## src/rtl/wb_pkg.sv

```systemverilog
// Shared types and mux-select encodings for the writeback sequencer.
package wb_pkg;

  typedef enum logic [2:0] {
    KIND_NONE = 3'd0,
    KIND_ALU  = 3'd1,
    KIND_LOAD = 3'd2,
    KIND_LUT  = 3'd3,
    KIND_IMM  = 3'd4
  } wb_kind_e;

  typedef enum logic [1:0] {
    S_IDLE      = 2'd0,
    S_LOAD_WAIT = 2'd1,
    S_LUT_MSW   = 2'd2
  } wb_state_e;

  localparam logic [3:0] SEL_ALU     = 4'd0;
  localparam logic [3:0] SEL_MEM     = 4'd1;
  localparam logic [3:0] SEL_LUT_LSW = 4'd2;
  localparam logic [3:0] SEL_LUT_MSW = 4'd3;
  localparam logic [3:0] SEL_IMM     = 4'd4;

endpackage

```

## src/rtl/wb_sequencer.sv

```systemverilog
// Writeback controller: drives mux select / RF write for ALU, IMM, LOAD and two-word LUT results.
// Optional WB_TIMEOUT_EN adds a LOAD_WAIT abort after LD_TIMEOUT cycles with a sticky ld_timeout flag.
module wb_sequencer
  import wb_pkg::*;
#(
  parameter int RF_AW      = 3,
  parameter int LD_TIMEOUT = 15
) (
  input  logic             clk,
  input  logic             rst_n,
  input  logic             issue_valid,
  input  logic [2:0]       issue_kind,
  input  logic [RF_AW-1:0] issue_rd,
  input  logic             mem_valid,
  output logic [3:0]       mux_sel,
  output logic             rf_we,
  output logic [RF_AW-1:0] rf_waddr,
  output logic             stall,
  output logic [7:0]       wb_count,
  output logic             ld_timeout
);

  if (LD_TIMEOUT < 1 || LD_TIMEOUT > 31) begin : g_ld_timeout_range
    $error("LD_TIMEOUT must fit the 5-bit load-wait counter (1..31)");
  end

  wb_state_e        state;
  logic [RF_AW-1:0] rd_q;

`ifdef WB_TIMEOUT_EN
  logic [4:0] ld_cnt;
`else
  assign ld_timeout = 1'b0;
`endif

  always_ff @(posedge clk) begin
    if (!rst_n) begin
      state    <= S_IDLE;
      rf_we    <= 1'b0;
      mux_sel  <= SEL_ALU;
      rf_waddr <= '0;
      stall    <= 1'b0;
      wb_count <= 8'd0;
      rd_q     <= '0;
`ifdef WB_TIMEOUT_EN
      ld_cnt     <= 5'd0;
      ld_timeout <= 1'b0;
`endif
    end else begin
      // mux_sel parks at ALU whenever no write is issued this cycle
      rf_we   <= 1'b0;
      mux_sel <= SEL_ALU;
      case (state)
        S_IDLE: begin
          if (issue_valid) begin
            case (issue_kind)
              KIND_ALU: begin
                rf_we    <= 1'b1;
                mux_sel  <= SEL_ALU;
                rf_waddr <= issue_rd;
                wb_count <= wb_count + 8'd1;
              end
              KIND_IMM: begin
                rf_we    <= 1'b1;
                mux_sel  <= SEL_IMM;
                rf_waddr <= issue_rd;
                wb_count <= wb_count + 8'd1;
              end
              KIND_LOAD: begin
                state <= S_LOAD_WAIT;
                stall <= 1'b1;
                rd_q  <= issue_rd;
`ifdef WB_TIMEOUT_EN
                ld_cnt <= 5'd0;
`endif
              end
              KIND_LUT: begin
                rf_we    <= 1'b1;
                mux_sel  <= SEL_LUT_LSW;
                rf_waddr <= issue_rd;
                wb_count <= wb_count + 8'd1;
                rd_q     <= issue_rd;
                state    <= S_LUT_MSW;
                stall    <= 1'b1;
              end
              default: ;
            endcase
          end
        end
        S_LUT_MSW: begin
          rf_we    <= 1'b1;
          mux_sel  <= SEL_LUT_MSW;
          rf_waddr <= rd_q + RF_AW'(1);
          wb_count <= wb_count + 8'd1;
          state    <= S_IDLE;
          stall    <= 1'b0;
        end
        S_LOAD_WAIT: begin
          if (mem_valid) begin
            rf_we    <= 1'b1;
            mux_sel  <= SEL_MEM;
            rf_waddr <= rd_q;
            wb_count <= wb_count + 8'd1;
            state    <= S_IDLE;
            stall    <= 1'b0;
          end
`ifdef WB_TIMEOUT_EN
          // final permitted cycle: mem_valid above has priority over the abort
          else if (ld_cnt == 5'(LD_TIMEOUT - 1)) begin
            state      <= S_IDLE;
            stall      <= 1'b0;
            ld_timeout <= 1'b1;
          end else begin
            ld_cnt <= ld_cnt + 5'd1;
          end
`endif
        end
        default: begin
          state <= S_IDLE;
          stall <= 1'b0;
        end
      endcase
    end
  end

endmodule
```

## config.mk

```make
export PLATFORM = asap7
export DESIGN_NAME = wb_sequencer
export DESIGN_NICKNAME = d
export VERILOG_FILES = /design/src/rtl/wb_pkg.sv /design/src/rtl/wb_sequencer.sv
export SDC_FILE = /design/constraint.sdc
export NUM_CORES = 1
export LEC_CHECK = 0
export BUFFER_PORTS_ARGS = -buffer_cell BUFx4_ASAP7_75t_R
export CAP_MARGIN = 20
export CORE_MARGIN = 1.2
export CORE_UTILIZATION = 61
export CORNER = TC
export CTS_BUF_LIST = BUFx4_ASAP7_75t_R
export DETAILED_ROUTE_END_ITERATION = 10
export MAX_ROUTING_LAYER = M5
export PLACE_DENSITY = 0.84
export SLEW_MARGIN = 20
export SYNTH_ARGS = -nofsm -noshare
export SYNTH_HDL_FRONTEND = slang
export SYNTH_SLANG_ARGS = --single-unit
```

## constraint.sdc

```tcl
# times in ps, capacitances in fF
create_clock -name clk -period 640 [get_ports clk]
set_input_delay 192 -clock clk [delete_from_list [all_inputs] [get_ports clk]]
set_output_delay 192 -clock clk [all_outputs]
set_load 5 [all_outputs]
```

**Word-level counts from Yosys, hierarchy flattened**

Index checks and enable logic that the tools add are counted.

- Register bits after elaboration: 22
- Bits of input ports: 10
- Output and inout port bits: 18
- Logic and storage cells: 52

- Reduce and logical (&&, ||, !) cells: 8
- Mux-type cells: 24
- Eq/ne operators: 11
- Add/subtract/negate cells: 2

Operator list:

| cell | count |
|---|---|
| 8-bit 2-to-1 mux | 3 |
| 8-bit one-hot mux with 3 select lines | 1 |
| 3-bit one-hot mux with 3 select lines | 2 |
| 3-bit 2-to-1 mux | 4 |
| 3-bit AND reduction | 3 |
| 8-bit by 1-bit adder with 8-bit output (second input constant) | 1 |
| 2-bit != test (second input constant) | 4 |
| 2-bit one-hot mux with 2 select lines | 2 |
| 1-bit 2-to-1 mux | 7 |
| 3-bit by 2-bit equality test with 1-bit output (second input constant) | 2 |
| 3-bit one-hot mux with 2 select lines | 1 |
| 2-bit 2-to-1 mux | 2 |
| 4-bit AND reduction | 1 |
| 3-bit by 1-bit adder with 3-bit output (second input constant) | 1 |
| 3-bit by 1-bit equality test with 1-bit output (second input constant) | 1 |
| 3-bit equality test (second input constant) | 1 |
| 3-bit by 1-bit != test with 1-bit output (second input constant) | 1 |
| 1-bit one-hot mux with 3 select lines | 1 |
| 3-bit nonzero test | 1 |
| 3-bit OR reduction | 1 |
| 2-bit by 1-bit equality test with 1-bit output (second input constant) | 1 |
| 2-bit equality test (second input constant) | 1 |
| 2-bit zero test | 1 |
| 1-bit one-hot mux with 2 select lines | 1 |
| 2-bit OR reduction | 1 |

**Depth between registers and ports, before layout**

- Depth in word-level cells: 5
- Depth in mapped cells: 7
- Depth with buffers taken out: 5

**Worst setup path after synthesis**

OpenSTA, ideal clock, no wires.

- Path type: input to register
- Start point: in issue_kind[0]
- End point: reg rf_we
- Buffers on the path: 1
- Library setup time: 20.1 ps
- Cell stages on the path: 6
- Slack: 278.7 ps
- Data required time: 619.9 ps
- Data arrival time: 341.2 ps
- Path through: INVx1 -> AND3x1 -> OAI21x1 -> BUFx2 -> NAND2x1 -> OA211x2

- Word-level cells in the longest chain between the ends: 5
- Elaborated cells between the ends (all ways): 7
- Classes of those cells: eq/ne (3); mux (3); reduce/logical (1)

Ends and longest elaborated chain:

| item | RTL line | source |
|---|---|---|
| start: declaration | wb_sequencer.sv:12 | `input logic [2:0] issue_kind,` |
| 3-bit by 2-bit equality test with 1-bit output (tied with other cells) | wb_sequencer.sv:56 | `case (issue_kind)` |
| 3-bit OR reduction (no source line) (*) | - |  |
| 1-bit 2-to-1 mux (*) | wb_sequencer.sv:56 |  |
| 1-bit 2-to-1 mux (*) | wb_sequencer.sv:55 | `if (issue_valid) begin` |
| 1-bit one-hot mux with 3 select lines (*) | wb_sequencer.sv:53 | `case (state)` |
| end signal: assignment | wb_sequencer.sv:51 | `rf_we <= 1'b0;` |
| end signal: assignment | wb_sequencer.sv:58 | `rf_we <= 1'b1;` |
| end signal: assignment | wb_sequencer.sv:64 | `rf_we <= 1'b1;` |
| end: declaration | wb_sequencer.sv:16 | `output logic rf_we,` |

Every way passes the cells marked *; elsewhere a longest branch is shown, timed or not.
A chain may end at the register's enable or synchronous reset.

**Final worst setup path**

- Start point: reg wb_count[0]
- End point: out wb_count[0]

RTL lines:

| item | RTL line | source |
|---|---|---|
| start: declaration | wb_sequencer.sv:19 | `output logic [7:0] wb_count,` |
| start signal: assignment | wb_sequencer.sv:61 | `wb_count <= wb_count + 8'd1;` |
| start signal: assignment | wb_sequencer.sv:67 | `wb_count <= wb_count + 8'd1;` |
| start signal: assignment | wb_sequencer.sv:81 | `wb_count <= wb_count + 8'd1;` |

No word-level cell between the ends.

==> insert_results.sql <==
INSERT INTO impl_metrics (metric_group, metric, value, unit) VALUES
('logic_synthesis', 'synth_area_leaders', 'DFFHQNx1_ASAP7_75t_R 36%, OA211x2_ASAP7_75t_R 8.3%, AO21x1_ASAP7_75t_R 6.7%', ''),
('drt', 'drt_iter0_drc', '24', ''),
('outcome', 'outcome', 'finished clean', ''),
('floorplan', 'start_util', '67.2', '%'),
('global_route', 'grt_pass1_wl', '509', 'um'),
('logic_synthesis', 'sequential_fraction_of_the_synthesis_area', '36.1', '%'),
('setup_path', 'worst_setup_path_start_kind', 'flip-flop', ''),
('clock_network', 'clock_latency', '52', 'ps'),
('floorplan', 'area_of_the_placeable_core', '25.2', 'um2'),
('setup_path', 'crit_arrival', '182', 'ps'),
('placement', 'detailedPlace.worstSlack', '237', 'ps'),
('placement', 'gp_routability_congestion', '0.514', ''),
('layout', 'layout-drive-gt1-share', '38.4', '%'),
('timing', 'min_period', '374', 'ps'),
('timing', 'rsz0062_at_grt', 'false', ''),
('logic_synthesis', 'asyncSetResetFlopFracSynth', '0', '%'),
('timing', 'max_slew_margin', '64.7', '%'),
('global_route', 'gr-usage-all-layers', '8.51', '%'),
('global_route', 'global_route.usage.m4', '1.55', '%'),
('layout', 'nets', '175', ''),
('drt', 'drt_drc_violations_left', '0', ''),
('logic_synthesis', 'synth_flop_cell', 'DFFHQNx1_ASAP7_75t_R', ''),
('placement', 'dp.final_hpwl', '230', 'um'),
('timing', 'report.final.hold_viol_count', '0', ''),
('timing', 'final_min_period_over_clock_period', '58.5', '%'),
('layout', 'antenna_cells', '0', ''),
('drt', 'ant_nets', '0', ''),
('setup_path', 'worst-setup-path-type', 'flip-flop to output pin', ''),
('setup_path', 'setup.worst_path.start', 'wb_count[0]', ''),
('global_route', 'grt_most_used_layer', 'M2', ''),
('timing', 'clock_skew', '2.38', 'ps'),
('setup_path', 'r2r_start', 'state[1]', ''),
('clock_network', 'post_cts_resize_count', '0', ''),
('clock_network', 'cts.reportedPaths.clkPinSlew', '23', 'ps'),
('placement', 'numPlacedInstances', '196', ''),
('logic_synthesis', 'ys_top_cells_by_count', '24 x INVx1_ASAP7_75t_R, 21 x DFFHQNx1_ASAP7_75t_R, 13 x AO21x1_ASAP7_75t_R, 12 x OA211x2_ASAP7_75t_R, 10 x AND2x2_ASAP7_75t_R', ''),
('clock_network', 'numClockSinks', '21', ''),
('logic_synthesis', 'post_synth_instance_area', '16.9', 'um2'),
('clock_network', 'cts_max_path_buffers', '2', ''),
('global_route', 'overflow', '0', ''),
('timing', 'least_margin_pin_slew', '113', 'ps'),
('drt', 'drt-total-wl', '299', 'um'),
('setup_path', 'cp-end-kind', 'output pin', ''),
('min_path', 'min_from', 'rf_waddr[0]', ''),
('clock_network', 'post_cts_hold_buffer_count', '0', ''),
('global_route', 'grt_pass1_vias', '1221', ''),
('clock_network', 'clock_tree.root_cell', 'BUFx4_ASAP7_75t_R', ''),
('floorplan', 'fp.dieH', '7.67', 'um'),
('clock_network', 'cts_buffers', '3', ''),
('floorplan', 'floorplan.die_area', '58.8', 'um2'),
('timing', 'setup_viol', '0', ''),
('min_path', 'class_of_the_worst_hold_path', 'flip-flop to flip-flop', ''),
('clock_network', 'postCtsSetupBuffers', '0', ''),
('power', 'power.leakage', '19.9', 'nW'),
('setup_path', 'worstPathRequired', '448', 'ps'),
('global_route', 'use_m3', '13.4', '%'),
('logic_synthesis', 'syn_inst_count', '143', ''),
('clock_network', 'cts.htree.levels', '1', ''),
('floorplan', 'core.rowCount', '18', ''),
('placement', 'port_buffers', '25', ''),
('power', 'p_per_area', '3880', 'nW/um2'),
('global_route', 'use_m2', '14.6', '%'),
('logic_synthesis', 'synthDistinctLibCells', '23', ''),
('flow_run', 'cap_viol_max_count', '0', ''),
('floorplan', 'boundaryPins', '28', ''),
('clock_network', 'cts_tree', 'built', ''),
('logic_synthesis', 'synth.largest_area_cell', 'DFFHQNx1_ASAP7_75t_R', ''),
('global_route', 'maximum_number_of_pins_on_one_net_before_global_route_repair', '30', ''),
('logic_synthesis', 'synth.most_common_cell', 'INVx1_ASAP7_75t_R', ''),
('floorplan', 'floorplan.die.width', '7.67', 'um'),
('timing', 'setup_tns', '0', 'ps');
## logic make-up after synthesis
| group | Yosys count | synth area share [%] |
|---|---|---|
| and+or+nand+nor | 43 | 22.6 |
| AOI/OAI and AO/OA | 41 | 27.1 |
| buffers and inverters | 34 | 11.2 |
| DFF | 21 | 36.1 |
| xor gates and xnor gates | 2 | 1.89 |
| adders and majority gates | 1 | 0.775 |
| other | 1 | 0.258 |
## registers in the layout (all words and copies together) (netlist names)
signal	count
rd_q	3
rf_we	1
state	2
mux_sel	3
rf_waddr	3
stall	1
wb_count	8
## metrics by stage
step           instance area [um2]  total power, mW  hold slack (ps)
6_report                      20.2           0.0785             76.3
2_1_floorplan                 17.0           0.0536             80.1
3_3_place_gp                  19.8           0.0569             76.4
3_5_place_dp                  19.8           0.0571             76.5
5_1_grt                       20.2           0.0808             78.0
4_1_cts                       20.2           0.0788             76.4
## layout by cell type (no fill, tap or decap), types with 4 or more instances in the layout
master	n
AND2x2_ASAP7_75t_R	10
AND3x1_ASAP7_75t_R	8
AND4x1_ASAP7_75t_R	5
AO21x1_ASAP7_75t_R	13
AOI211x1_ASAP7_75t_R	4
BUFx4_ASAP7_75t_R	29
DFFHQNx1_ASAP7_75t_R	21
INVx1_ASAP7_75t_R	24
NAND2x1_ASAP7_75t_R	7
NOR2x1_ASAP7_75t_R	5
OA211x2_ASAP7_75t_R	12
OA21x2_ASAP7_75t_R	7
OR3x1_ASAP7_75t_R	7
## final timing paths
| check | end | slack (ps) | depth (start not counted) |
|---|---|---|---|
| setup reg to reg | rf_waddr[1] | 325 | 5 |
| hold / removal | rf_waddr[0] | 76 | 2 |
| hold reg to reg | rf_waddr[0] | 76 | 2 |
| setup / recovery | wb_count[0] | 266 | 2 |
## power breakdown
part	internal [mW]	switching [mW]
Clock	0.0113	0.0117
Combinational	0.00656	0.00719
Sequential	0.0405	0.00123
## worst max-delay path, cell delays in order (launching register included)
cell and delay, ps:
DFFHQNx1_ASAP7_75t_R 75, INVx1_ASAP7_75t_R 20, BUFx4_ASAP7_75t_R 35
## routing by layer
| metal | wire length (um) | part of all wire [%] | vias up |
|---|---|---|---|
| M1 | - | - | 524 |
| M5 | 11 | 3.7 | 0 |
| M6 | 0 | 0 | 0 |
| M7 | 0 | 0 | - |
| M3 | 154 | 52 | 64 |
| M2 | 115 | 38 | 666 |
| M4 | 17 | 5.7 | 18 |
## cell type report
cell class              count  area (um2)
multi-input cells          87        8.88
flip-flops and latches     21        6.12
clock buffers               4       0.408
fillers                   125        4.97
tie cells                   2      0.0875
well taps                  36        1.05
repair buffers             25        2.55
inverters                  25        1.12
No activity file was read; power rests on OpenSTA's default activity.
